[config.mk]
export PLATFORM = ihp-sg13g2
export DESIGN_NAME = apb_gpio_bank
export DESIGN_NICKNAME = d
export VERILOG_FILES = /design/src/rtl/apb_gpio_bank_pkg.sv /design/src/rtl/gpio_bank_port.sv /design/src/rtl/apb_gpio_bank.sv
export SDC_FILE = /design/constraint.sdc
export NUM_CORES = 1
export LEC_CHECK = 0
export ABC_AREA = 1
export BUFFER_PORTS_ARGS = -buffer_cell sg13g2_buf_2
export CORE_MARGIN = 20
export CORE_UTILIZATION = 38
export DETAILED_ROUTE_END_ITERATION = 7
export PLACE_DENSITY = 0.53
export REMOVE_ABC_BUFFERS = 1
export SLEW_MARGIN = 20
export SYNTH_ARGS = -nofsm -noshare
export SYNTH_HDL_FRONTEND = slang
export SYNTH_SLANG_ARGS = --single-unit
[constraint.sdc]
create_clock -name PCLK -period 9.3 [get_ports PCLK]
set_input_delay 1.86 -clock PCLK [delete_from_list [all_inputs] [get_ports PCLK]]
set_output_delay 1.86 -clock PCLK [all_outputs]
set_load 0.01 [all_outputs]
[src/rtl/apb_gpio_bank_pkg.sv]
// apb_gpio_bank_pkg: register offsets and the per-port window width shared by the GPIO bank.
package apb_gpio_bank_pkg;
    localparam int GPIO_WIN_W = 6;
    localparam logic [5:0] GPIO_OFS_DATA    = 6'h00;
    localparam logic [5:0] GPIO_OFS_DOUT    = 6'h04;
    localparam logic [5:0] GPIO_OFS_DOUTSET = 6'h08;
    localparam logic [5:0] GPIO_OFS_DOUTCLR = 6'h0C;
    localparam logic [5:0] GPIO_OFS_DOUTTGL = 6'h10;
    localparam logic [5:0] GPIO_OFS_OUTEN   = 6'h14;
    localparam logic [5:0] GPIO_OFS_INTEN   = 6'h18;
    localparam logic [5:0] GPIO_OFS_INTTYPE = 6'h1C;
    localparam logic [5:0] GPIO_OFS_INTPOL  = 6'h20;
    localparam logic [5:0] GPIO_OFS_INTBOTH = 6'h24;
    localparam logic [5:0] GPIO_OFS_INTSTAT = 6'h28;
    localparam logic [5:0] GPIO_OFS_DBEN    = 6'h2C;
    localparam logic [5:0] GPIO_OFS_DBCNT   = 6'h30;

    function automatic logic gpio_ofs_ok(input logic [5:0] ofs);
        return ofs <= GPIO_OFS_DBCNT;
    endfunction
endpackage

[src/rtl/gpio_bank_port.sv]
// gpio_bank_port: one GPIO port - registers, 2-FF input sync, debounce and interrupt detect.
module gpio_bank_port
    import apb_gpio_bank_pkg::*;
#(
    parameter int PW    = 8,
    parameter int DBW   = 16,
    parameter int DBSMP = 3
) (
    input  logic          i_clk,
    input  logic          i_rst,
    input  logic          i_we,
    input  logic [5:0]    i_ofs,
    input  logic [31:0]   i_wdata,
    input  logic [PW-1:0] i_pin,
    output logic [31:0]   o_rdata,
    output logic [PW-1:0] o_dout,
    output logic [PW-1:0] o_outen,
    output logic [PW-1:0] o_int
);
    logic [PW-1:0]  r_dout, r_outen, r_inten, r_inttype, r_intpol, r_intboth, r_intstat, r_dben;
    logic [PW-1:0]  r_s1, r_s2, r_deb, r_prev;
    logic [DBW-1:0] r_dbcnt, r_pre;
    logic [3:0]     r_cnt [PW];
    logic [PW-1:0]  w_wd, w_data, w_hit, w_set, w_clr;
    logic           w_tick, w_dbw, w_unused;

    assign w_wd     = i_wdata[PW-1:0];
    assign w_unused = ^i_wdata;
    assign w_data   = (r_dben & r_deb) | (~r_dben & r_s2);
    assign w_tick   = r_pre == r_dbcnt;
    assign w_dbw    = i_we && i_ofs == GPIO_OFS_DBCNT;
    // w_hit: DATA matches polarity, which is both the level condition and the edge direction
    assign w_hit    = ~(w_data ^ r_intpol);
    assign w_set    = (r_inttype & (w_data ^ r_prev) & (r_intboth | w_hit)) | (~r_inttype & w_hit);
    assign w_clr    = (i_we && i_ofs == GPIO_OFS_INTSTAT) ? w_wd : '0;
    assign o_dout   = r_dout;
    assign o_outen  = r_outen;
    assign o_int    = r_intstat & r_inten;

    always_ff @(posedge i_clk or posedge i_rst) begin
        if (i_rst) begin
            {r_dout, r_outen, r_inten, r_inttype, r_intpol, r_intboth, r_intstat, r_dben} <= '0;
            {r_s1, r_s2, r_prev} <= '0;
            r_dbcnt <= '0;
            r_pre   <= '0;
        end else begin
            r_s1      <= i_pin;
            r_s2      <= r_s1;
            r_prev    <= w_data;
            r_pre     <= (w_tick || w_dbw) ? '0 : r_pre + DBW'(1);
            r_intstat <= (r_intstat & ~w_clr) | w_set;
            if (i_we) begin
                case (i_ofs)
                    GPIO_OFS_DOUT:    r_dout    <= w_wd;
                    GPIO_OFS_DOUTSET: r_dout    <= r_dout | w_wd;
                    GPIO_OFS_DOUTCLR: r_dout    <= r_dout & ~w_wd;
                    GPIO_OFS_DOUTTGL: r_dout    <= r_dout ^ w_wd;
                    GPIO_OFS_OUTEN:   r_outen   <= w_wd;
                    GPIO_OFS_INTEN:   r_inten   <= w_wd;
                    GPIO_OFS_INTTYPE: r_inttype <= w_wd;
                    GPIO_OFS_INTPOL:  r_intpol  <= w_wd;
                    GPIO_OFS_INTBOTH: r_intboth <= w_wd;
                    GPIO_OFS_DBEN:    r_dben    <= w_wd;
                    GPIO_OFS_DBCNT:   r_dbcnt   <= i_wdata[DBW-1:0];
                    default: ;
                endcase
            end
        end
    end

    // Undebounced bits shadow the sync value so enabling debounce starts from the live level
    always_ff @(posedge i_clk or posedge i_rst) begin
        if (i_rst) begin
            r_deb <= '0;
            for (int b = 0; b < PW; b++) r_cnt[b] <= '0;
        end else begin
            for (int b = 0; b < PW; b++) begin
                if (!r_dben[b] || r_s2[b] == r_deb[b]) begin
                    r_deb[b] <= r_s2[b];
                    r_cnt[b] <= '0;
                end else if (w_tick) begin
                    if (r_cnt[b] == 4'(DBSMP - 1)) begin
                        r_deb[b] <= r_s2[b];
                        r_cnt[b] <= '0;
                    end else begin
                        r_cnt[b] <= r_cnt[b] + 4'd1;
                    end
                end
            end
        end
    end

    always_comb begin
        o_rdata = '0;
        case (i_ofs)
            GPIO_OFS_DATA:    o_rdata = 32'(w_data);
            GPIO_OFS_DOUT:    o_rdata = 32'(r_dout);
            GPIO_OFS_OUTEN:   o_rdata = 32'(r_outen);
            GPIO_OFS_INTEN:   o_rdata = 32'(r_inten);
            GPIO_OFS_INTTYPE: o_rdata = 32'(r_inttype);
            GPIO_OFS_INTPOL:  o_rdata = 32'(r_intpol);
            GPIO_OFS_INTBOTH: o_rdata = 32'(r_intboth);
            GPIO_OFS_INTSTAT: o_rdata = 32'(r_intstat);
            GPIO_OFS_DBEN:    o_rdata = 32'(r_dben);
            GPIO_OFS_DBCNT:   o_rdata = 32'(r_dbcnt);
            default: ;
        endcase
    end
endmodule

[src/rtl/apb_gpio_bank.sv]
// apb_gpio_bank: APB3 slot holding NPORTS GPIO ports; top does address decode, read mux and PSLVERR.
module apb_gpio_bank
    import apb_gpio_bank_pkg::*;
#(
    parameter int NPORTS = 2,
    parameter int PW     = 8,
    parameter int DBW    = 16,
    parameter int DBSMP  = 3
) (
    input  logic                 PCLK,
    input  logic                 PRESET,
    input  logic                 PSEL,
    input  logic [11:0]          PADDR,
    input  logic                 PENABLE,
    input  logic                 PWRITE,
    input  logic [31:0]          PWDATA,
    output logic [31:0]          PRDATA,
    output logic                 PREADY,
    output logic                 PSLVERR,
    input  logic [NPORTS*PW-1:0] PORTIN,
    output logic [NPORTS*PW-1:0] PORTOUT,
    output logic [NPORTS*PW-1:0] PORTEN,
    output logic [NPORTS*PW-1:0] GPIOINT,
    output logic [NPORTS-1:0]    COMBINT
);
    logic [5:0]  w_port, w_ofs;
    logic        w_acc, w_ok, w_wr;
    logic [31:0] w_rd [NPORTS];
    logic [31:0] w_sel;

    assign w_port  = PADDR[11:GPIO_WIN_W];
    assign w_ofs   = PADDR[5:0] & 6'h3C;
    assign w_acc   = PSEL && PENABLE;
    assign w_ok    = gpio_ofs_ok(w_ofs) && ({26'd0, w_port} < 32'(NPORTS));
    assign w_wr    = w_acc && PWRITE && w_ok;
    assign PREADY  = 1'b1;
    assign PSLVERR = w_acc && !w_ok;
    assign PRDATA  = (w_acc && !PWRITE && w_ok) ? w_sel : '0;

    always_comb begin
        w_sel = '0;
        for (int i = 0; i < NPORTS; i++) w_sel = (w_port == 6'(i)) ? w_rd[i] : w_sel;
    end

    for (genvar p = 0; p < NPORTS; p++) begin : g_port
        gpio_bank_port #(.PW(PW), .DBW(DBW), .DBSMP(DBSMP)) u_port (
            .i_clk   (PCLK),
            .i_rst   (PRESET),
            .i_we    (w_wr && w_port == 6'(p)),
            .i_ofs   (w_ofs),
            .i_wdata (PWDATA),
            .i_pin   (PORTIN[p*PW +: PW]),
            .o_rdata (w_rd[p]),
            .o_dout  (PORTOUT[p*PW +: PW]),
            .o_outen (PORTEN[p*PW +: PW]),
            .o_int   (GPIOINT[p*PW +: PW])
        );
        assign COMBINT[p] = |GPIOINT[p*PW +: PW];
    end
endmodule

# Word level (Yosys, flattened, before mapping)
# Index checks and enable logic that the tools add are counted.
dict set report word_totals {
  ff_bits 320
  out_inout_bits 84
  elab_cells 391
}
dict set report op_classes {
  n_addsub 18
  order_cmp 2
  n_eq_ne 47
  mux 107
  bitwise_logic 41
  reduce_logical 118
}
# cell n
set op_table {}
lappend op_table {{$pmux W16 S10} 2}
lappend op_table {{$mux W4} 48}
lappend op_table {{$and A8 B8 Y8} 16}
lappend op_table {{$mux W32} 3}
lappend op_table {{$or A8 B8 Y8} 10}
lappend op_table {{$eq A4 B2 Y1 const B} 18}
lappend op_table {{$not A8 Y8} 9}
lappend op_table {{$add A4 B1 Y4 const B} 16}
lappend op_table {{$pmux W8 S4} 2}
lappend op_table {{$reduce_and A2 Y1} 32}
lappend op_table {{$reduce_bool A2 Y1} 32}
lappend op_table {{$mux W1} 48}
lappend op_table {{$xor A8 B8 Y8} 6}
lappend op_table {{$add A16 B1 Y16 const B} 2}
lappend op_table {{$eq A16 B16 Y1} 2}
lappend op_table {{$mux W16} 2}
lappend op_table {{$eq A4 B4 Y1 const B} 5}
lappend op_table {{$logic_not A1 Y1} 18}
lappend op_table {{$logic_or A1 B1 Y1} 18}
lappend op_table {{$eq A1 B1 Y1} 16}
lappend op_table {{$eq A4 B3 Y1 const B} 4}
lappend op_table {{$mux W8} 2}
lappend op_table {{$reduce_or A8 Y1} 2}
lappend op_table {{$logic_and A1 B1 Y1} 13}
lappend op_table {{other kinds (6)} 7}

# Logic depth before layout (Yosys ltp)
# Gate-level depths: netlist of run 1.
dict set report depth {
  ltp_word 9
  ltp_mapped 13
  depth_no_buf 11
}

# Hierarchy
# A second synthesis of run 1 with hierarchy kept.
dict set report unflattened {
  cells_unflattened 2030
  area_unflattened_um2 30170.3
}
# module n_inst cells_per_inst area_per_inst_um2 seq_area_each_um2
set modules_own_cells {}
lappend modules_own_cells {{gpio_bank_port at g_port[0].u_port} 1 906 14180.8 7838.2}
lappend modules_own_cells {{gpio_bank_port at g_port[1].u_port} 1 884 14127.9 7838.2}
lappend modules_own_cells {apb_gpio_bank 1 240 1861.6 0.0}

# Least setup slack after synthesis of run 1
# OpenSTA, ideal clock, no wires.
dict set report synth_path {
  kind {input -> output}
  from {in PADDR[5]}
  to {out PRDATA[7]}
  arrival_ns 2.749
  required_time_ns 7.440
  slack_ns 4.691
  cell_stages 11
  cell_sequence {inv_1 > nor2_1 > inv_1 > nor2_1 > buf_1 > buf_1 > a22oi_1 > and2_1 > nand4_1 > nand2_1 > a21oi_1}
}
dict set report synth_via {
  elab_chain_len 5
  word_cells_on_any_way 18
  cone_classes {order compare (1); eq/ne (9); mux (5); reduce/logical (3)}
}
# item line_no
set synth_rtl {}
lappend synth_rtl {{start: declaration} apb_gpio_bank.sv:13} ;# input logic [11:0] PADDR,
lappend synth_rtl {{$eq A4 B4 Y1 (tied with other cells)} gpio_bank_port.sv:95} ;# case (i_ofs)
lappend synth_rtl {{$pmux W16 S10} gpio_bank_port.sv:95}
lappend synth_rtl {{$mux W32 (2 in a row)} apb_gpio_bank.sv:42} ;# for (int i = 0; i < NPORTS; i++) w_sel = (w_port == 6'(i)) ? w_rd[i] : w_sel;
lappend synth_rtl {{$mux W32 (*)} apb_gpio_bank.sv:38} ;# assign PRDATA = (w_acc && !PWRITE && w_ok) ? w_sel : '0;
lappend synth_rtl {{end: declaration} apb_gpio_bank.sv:17} ;# output logic [31:0] PRDATA,
# Every way passes the cells marked *; elsewhere a longest branch is shown, timed or not.

# Final worst setup path of run 1
dict set report layout_path {
  from {in PADDR[5]}
  to {out PRDATA[4]}
}
# Same word-level chain as after synthesis.

==> metrics.yaml, run 1 <==
status:
  outcome: "completed"
finish:
  drive_above_1_share_pct: 10.2
  area_growth_pct: 12.1
  antennaDiodeCount: 0
  fin_cells: 2004
  nFillCells: 4416
  final_area_sq_um: 31600
  fin_nets: 2071
route:
  via_per_inst: 6.39
  wl_um: 61400
  drt-initial-drc-count: 652
  antenna_violating_nets_post_route: 0
  wl_per_cell_um: 30.7
  drc: 0
  route.vias.total: 12799
  dr.pass1.iters: 5
global_route:
  antenna_found_initial: 0
  use_metal3_pct: 13.0
  track_usage_pct: 8.05
  use_metal2_pct: 19.6
  grt_pass1_vias: 12562
  globalRoute.busiestLayer: "Metal2"
  grt_max_degree: 9
  metal4_usage_pct: 0.235
  overflow: 0
  grt_pass1_wl_um: 91600
pwr:
  ir_drop_mv: 1.72
  powerDensity_nw_per_um2: 99.9
  leakage_nw: 2730
sta:
  final.setup.worst_slack_ns: 3.81
  layout_min_cycle_time_ns: 5.49
  tightest_slew_ns: 0.453
  slew_violations: 0
  fin_setup_tns_ns: 0
  holdWs_ns: 0.190
  slew_headroom_pct: 82.0
  clock-skew-final_ns: 0.0121
  finalSetupViolCount: 0
  drv_fanout: 0
  timing.fmax_mhz: 182
  rsz0062_at_grt: "no"
  period_share_pct: 59.0
  hold_viol: 0
logic_synthesis:
  synthFlopType: "dfrbpq_1"
  netlist.area_leader.share_pct: 55.6
  synth_top_area_cell: "dfrbpq_1"
  syn_area_sq_um: 28200
  yosysUniqueCellTypes: 33
  ys_warn_count: 1
  synthCells: 1784
  yosysSeqAreaShare_pct: 55.6
  ys_ff_latch: 320
  synth_area_leaders: "dfrbpq_1 56%, nand2_1 8.0%, o21ai_1 7.6%"
  avgSynthCellArea_sq_um: 15.8
floorplan:
  die_h_um: 312
  dieArea_sq_um: 97500
  rows: 71
  n_tap_cell: 0
  coreArea_sq_um: 72900
  fp.dieW_um: 312
  pin_count: 149
  start_util_pct: 38.6
hold_path:
  hp-class: "flip-flop to flip-flop"
critical_path:
  cp.arrival_ns: 3.63
  crit_path_max_fanout: 8
  end_kind: "primary output"
  critPathSlowestCell: "nor2_1"
  path_class: "input port to primary output"
  cp.required_ns: 7.44
  slowest_delay_ns: 0.39
  crit_path_start_kind: "input port"
  crit_buf_inv: 5
  cp_top_family: "buffers and inverters"
  path_cells: "buf_2 > inv_1 > nand2_1 > nor2_1 > buf_1 > buf_1 > a22oi_1 > and2_1 > nand4_1 > nand2_1 > a21oi_1 > buf_2"
clocking:
  cts_tree: "built"
  htree_levels: 3
  clk_pin_slew_ns: 0.03
  insertion_delay_ns: 0.33
  cts_resized: 0
  cts-hold-fix-buffers: 0
  numCtsBuffers: 49
  numClockSinks: 320
  root_buffer: "buf_8"
  clock_path_buffers: 3
  post-cts-setup-buffers: 0
placed_design:
  pre_cts_ws_ns: 3.79
  place.gp.congestion: 0.509
  port_buffers: 113
  hpwl_um: 47800
  dp.cells: 1955
  placed_area_sq_um: 29600
run:
  cap_violations: 0
-- registers in the layout (all words and copies together) (netlist names) --
register and count:
g_port.u_port.r_intstat 16, g_port.u_port.r_s2 16, g_port.u_port.r_prev 16, g_port.u_port.r_dben 16, g_port.u_port.r_intpol 16, g_port.u_port.r_inten 16, g_port.u_port.r_s1 16, g_port.u_port.r_dbcnt 32
g_port.u_port.r_cnt 64, g_port.u_port.r_deb 16, g_port.u_port.r_pre 32, g_port.u_port.r_intboth 16, g_port.u_port.o_outen 16, g_port.u_port.o_dout 16, g_port.u_port.r_inttype 16
-- per-stage QoR --
stage	util, %	power (W)
after CTS	43.3	0.00316
after global routing	43.3	0.00323
after global placement	40.5	0.00207
final	43.3	0.00316
after floorplan	-	0.00205
after detailed placement	40.5	0.00207
-- worst reg2reg max path, stage delays in order, from the launching register on --
cell,delay (ns)
dfrbpq_1,0.25
xor2_1,0.13
nor2_1,0.08
nand3_1,0.08
nor4_1,0.15
nand2_1,0.24
inv_1,0.11
buf_1,0.20
buf_1,0.21
and3_1,0.17
xnor2_1,0.09
nor2_1,0.04
-- metal layers --
metal | vias up | wire (um)
Metal1 | 6622 | -
Metal2 | 5941 | 32300
Metal3 | 234 | 27400
Metal4 | 2 | 1750
Metal5 | - | 4
-- cell usage after synthesis, types with 2 or more instances --
cell type / instances
xor2_1: 17
nand3_1: 17
xnor2_1: 31
nor2_2: 5
nand3b_1: 16
a22oi_1: 93
inv_1: 159
buf_4: 3
dfrbpq_1: 320
a21o_1: 3
nand2b_1: 32
o21ai_1: 237
nor2b_1: 25
mux2_1: 2
buf_1: 71
buf_2: 21
nor3_1: 48
nor3_2: 7
nor2b_2: 2
a21oi_1: 123
or2_1: 2
inv_2: 6
a221oi_1: 2
nor4_1: 18
and2_1: 24
nand2_1: 312
nor2_1: 135
nand2_2: 21
and3_1: 7
nand4_1: 22
-- path summary, 6_finish.rpt --
check | startpoint | endpoint | slack, ns | depth (start not counted)
setup / recovery | PADDR[5] | PRDATA[4] | 3.81 | 12
hold / removal | g_port[1].u_port.r_s1[7] | g_port[1].u_port.r_s2[7] | 0.19 | 0
setup reg to reg | g_port[0].u_port.r_dbcnt[7] | g_port[0].u_port.r_cnt[27] | 7.43 | 11
hold reg to reg | g_port[1].u_port.r_s1[7] | g_port[1].u_port.r_s2[7] | 0.19 | 0
max in group asynchronous | PRESET | g_port[0].u_port.o_outen[7] | 5.76 | 9
min in group asynchronous | PRESET | g_port[0].u_port.r_pre[11] | 1.83 | 2
-- power by group --
group	internal (W)	switching [W]
sequential	0.00190	0.0000276
clock	0.000694	0.000404
combinational	0.0000492	0.0000806
total	0.00264	0.000512
-- kinds of logic (layout without fill, tap and decap cells) --
| kind of cell | Yosys count | in the layout | share of synthesized area, % |
|---|---|---|---|
| AOI/OAI and AO/OA | 458 | 458 | 15.4 |
| muxes | 2 | 2 | 0.129 |
| xor gates and xnor gates | 48 | 48 | 2.47 |
| DFF | 320 | 320 | 55.6 |
| other | 2 | 17 | 0.0515 |
| buffers and inverters | 260 | 465 | 5.89 |
| and+or+nand+nor | 694 | 694 | 20.4 |
-- layout by cell type (no fill, tap or decap), types with 3 or more instances in the layout --
| cell | Yosys | routed |
|---|---|---|
| a21o_1 | 3 | 3 |
| a21oi_1 | 123 | 123 |
| a22oi_1 | 93 | 93 |
| and2_1 | 24 | 24 |
| and3_1 | 7 | 7 |
| buf_1 | 71 | 138 |
| buf_16 | 0 | 40 |
| buf_2 | 21 | 113 |
| buf_8 | 0 | 9 |
| dfrbpq_1 | 320 | 320 |
| inv_1 | 159 | 159 |
| inv_2 | 6 | 6 |
| nand2_1 | 312 | 312 |
| nand2_2 | 21 | 21 |
| nand2b_1 | 32 | 32 |
| nand3_1 | 17 | 17 |
| nand3b_1 | 16 | 16 |
| nand4_1 | 22 | 22 |
| nor2_1 | 135 | 135 |
| nor2_2 | 5 | 5 |
| nor2b_1 | 25 | 25 |
| nor3_1 | 48 | 48 |
| nor3_2 | 7 | 7 |
| nor4_1 | 18 | 18 |
| o21ai_1 | 237 | 237 |
| tielo | 1 | 16 |
| xnor2_1 | 31 | 31 |
| xor2_1 | 17 | 17 |
-- final cells by class --
cell class	instances	area [sq um]	area share, %
clock buffers	49	2030	6.42
inverters	165	909	2.88
multi-input cells	1202	10800	34.3
flip-flops and latches	320	15700	49.6
tie cells	17	123	0.391
repair buffers	251	2030	6.42
Power figures use the tool's default switching activity.
==> run 2: changes to the inputs <==
--- a/config.mk
+++ b/config.mk
@@ -10,7 +10,7 @@
 export CORE_MARGIN = 20
 export CORE_UTILIZATION = 38
 export DETAILED_ROUTE_END_ITERATION = 7
-export PLACE_DENSITY = 0.53
+export PLACE_DENSITY = 0.56
 export REMOVE_ABC_BUFFERS = 1
 export SLEW_MARGIN = 20
 export SYNTH_ARGS = -nofsm -noshare
==> constraint.sdc (replaced) <==
create_clock -name PCLK -period 4.8 [get_ports PCLK]
set_input_delay 0.96 -clock PCLK [delete_from_list [all_inputs] [get_ports PCLK]]
set_output_delay 0.96 -clock PCLK [all_outputs]
set_load 0.01 [all_outputs]
==> metrics.yaml, run 2 (same netlist as run 1, synthesis figures left out) <==
status:
  outcome: "completed"  # unchanged
global_route:
  track_usage_pct: 7.98  # was 8.05%
  overflow: 0  # unchanged
  grt_pass1_vias: 12866  # was 12562
  grt_max_degree: 9  # unchanged
  grt_pass1_wl_um: 91300  # was 91600 um
  antenna_found_initial: 0  # unchanged
route:
  drt-initial-drc-count: 739  # was 652
  route.vias.total: 12871  # was 12799
  via_per_inst: 6.42  # was 6.39
  antenna_violating_nets_post_route: 0  # unchanged
  drc: 0  # unchanged
  dr.pass1.iters: 4  # was 5
  wl_per_cell_um: 30.1  # was 30.7 um
  wl_um: 60400  # was 61400 um
clocking:
  post-cts-setup-buffers: 0  # unchanged
  insertion_delay_ns: 0.32  # was 0.33 ns
  htree_levels: 3  # unchanged
  numCtsBuffers: 49  # unchanged
  clk_pin_slew_ns: 0.02  # was 0.03 ns
  numClockSinks: 320  # unchanged
  cts-hold-fix-buffers: 0  # unchanged
  clock_path_buffers: 3  # unchanged
  cts_tree: "built"  # unchanged
  root_buffer: "buf_8"  # unchanged
  cts_resized: 0  # unchanged
critical_path:
  crit_path_max_fanout: 8  # unchanged
  reg2reg_depth: 11  # unchanged
  slowest_delay_ns: 0.36  # was 0.39 ns
  end_kind: "primary output"  # unchanged
  cp.required_ns: 3.84  # was 7.44 ns
  critPathSlowestCell: "nor2_1"  # unchanged
  r2r_end: "g_port[0].u_port.r_pre[3]"  # was g_port[0].u_port.r_cnt[27]
  path_class: "input port to primary output"  # unchanged
  path_cells: "buf_2 > inv_1 > nand2_1 > nor2_1 > buf_1 > a22oi_1 > nand4_1 > nand2_1 > a21oi_1 > buf_2"  # was buf_2 > inv_1 > nand2_1 > nor2_1 > buf_1 > buf_1 > a22oi_1 > and2_1 > nand4_1 > nand2_1 > a21oi_1 > buf_2
  worst-r2r-setup-slack_ns: 3.01  # was 7.43 ns
  cp-startpoint: "PADDR[5]"  # unchanged
  crit_path_start_kind: "input port"  # unchanged
  cp.arrival_ns: 2.57  # was 3.63 ns
  r2r-start: "g_port[0].u_port.r_dbcnt[7]"  # unchanged
  endpoint: "PRDATA[5]"  # was PRDATA[4]
placed_design:
  place.gp.congestion: 0.500  # was 0.509
  placed_area_sq_um: 29600  # about the same
  hpwl_um: 47300  # was 47800 um
  port_buffers: 113  # unchanged
finish:
  drive_above_1_share_pct: 10.2  # about the same
  reg.largest.list: "g_port.u_port.r_cnt (64), g_port.u_port.r_dbcnt (32), g_port.u_port.r_pre (32)"  # unchanged
  largest_register: "g_port.u_port.r_cnt"  # unchanged
  largest_register_ffs: 64  # unchanged
  layout_common_cells: "320 x dfrbpq_1, 312 x nand2_1, 237 x o21ai_1"  # unchanged
  finish.utilization_pct: 43.4  # was 43.3%
  final_area_sq_um: 31600  # about the same
  antennaDiodeCount: 0  # unchanged
  area_growth_pct: 12.2  # was 12.1%
  final_common_cell: "dfrbpq_1"  # unchanged
  fin_nets: 2073  # was 2071
floorplan:
  coreArea_sq_um: 72900  # unchanged
  die_h_um: 312  # unchanged
  n_tap_cell: 0  # unchanged
  dieArea_sq_um: 97500  # unchanged
  fp.dieW_um: 312  # unchanged
  start_util_pct: 38.6  # unchanged
  rows: 71  # unchanged
  pin_count: 149  # unchanged
sta:
  timing.fmax_mhz: 284
  finalSetupViolCount: 0  # unchanged
  rsz0062_at_grt: "no"  # unchanged
  hold_viol: 0  # unchanged
  slew_violations: 0  # unchanged
  slew_headroom_pct: 83.4  # was 82.0%
  clock-skew-final_ns: 0.00988  # was 0.0121 ns
  tightest_slew_ns: 0.417  # was 0.453 ns
  drv_fanout: 0  # unchanged
  fin_setup_tns_ns: 0  # unchanged
  layout_min_cycle_time_ns: 3.53
  period_share_pct: 73.5
run:
  cap_violations: 0  # unchanged
pwr:
  leakage_nw: 2740  # was 2730 nW
  ir_drop_mv: 3.80  # was 1.72 mV
  powerDensity_nw_per_um2: 193  # was 99.9 nW/um^2
hold_path:
  hp-class: "flip-flop to flip-flop"  # unchanged
## run 2: changes by cell type in the layout (fill, tap and decap cells not counted)
| cell | previous run | this run |
|---|---|---|
| buf_2 | 113 | 114 |
| buf_1 | 138 | 139 |
## run 2: how the worst min path moves through the flow
stage	cells after the start	end	slack [ns]	startpoint
floorplan	0	g_port[0].u_port.r_s2[0]	0.18	g_port[0].u_port.r_s1[0]
global placement	0	g_port[0].u_port.r_s2[1]	0.18	g_port[0].u_port.r_s1[1]
detailed placement	0	g_port[1].u_port.r_s2[2]	0.18	g_port[1].u_port.r_s1[2]
CTS	0	g_port[1].u_port.r_s2[6]	0.19	g_port[1].u_port.r_s1[6]
global route	0	g_port[1].u_port.r_s2[6]	0.19	g_port[1].u_port.r_s1[6]
finish	0	g_port[1].u_port.r_s2[2]	0.19	g_port[1].u_port.r_s1[2]
## run 2: critical path, delay by kind of cell
kind / cells / cell delay [ns]
and+or+nand+nor: 4 / 0.64
buffers and inverters: 4 / 0.60
AOI/OAI and AO/OA: 2 / 0.35
## run 2: power breakdown
part	switching, W	internal [W]
clock	0.000763	0.00134
sequential	0.0000508	0.00368
combinational	0.000160	0.0000956
total	0.000974	0.00512
## run 2: area by class of cell
cell class	count	area, sq um
Sequential cell	320	15700
Timing Repair Buffer	253	2040
Inverter	165	909
Multi-Input combinational cell	1202	10800
Fill cell	4406	41300
Tie cell	17	123
Clock buffer	49	2030
## run 2: through the flow
stage	setup slack (ns)	cells	power (W)	hold slack [ns]
2_1_floorplan	-1.76	1704	0.00397	0.184
3_3_place_gp	1.26	1957	0.00401	0.185
3_5_place_dp	1.26	1957	0.00401	0.184
4_1_cts	1.24	2006	0.00612	0.188
5_1_grt	1.11	2006	0.00624	0.192
6_report	1.27	2006	0.00609	0.191
## run 2: layer usage
| layer | GRT usage (%) | vias up | wire [um] | share of wire (%) |
|---|---|---|---|---|
| Metal1 | - | 6630 | - | - |
| Metal2 | 19.7 | 5930 | 31900 | 53 |
| Metal3 | 12.7 | 300 | 26100 | 43 |
| Metal4 | 0.174 | 11 | 2170 | 3.6 |
| Metal5 | 0.0664 | - | 190 | 0.31 |
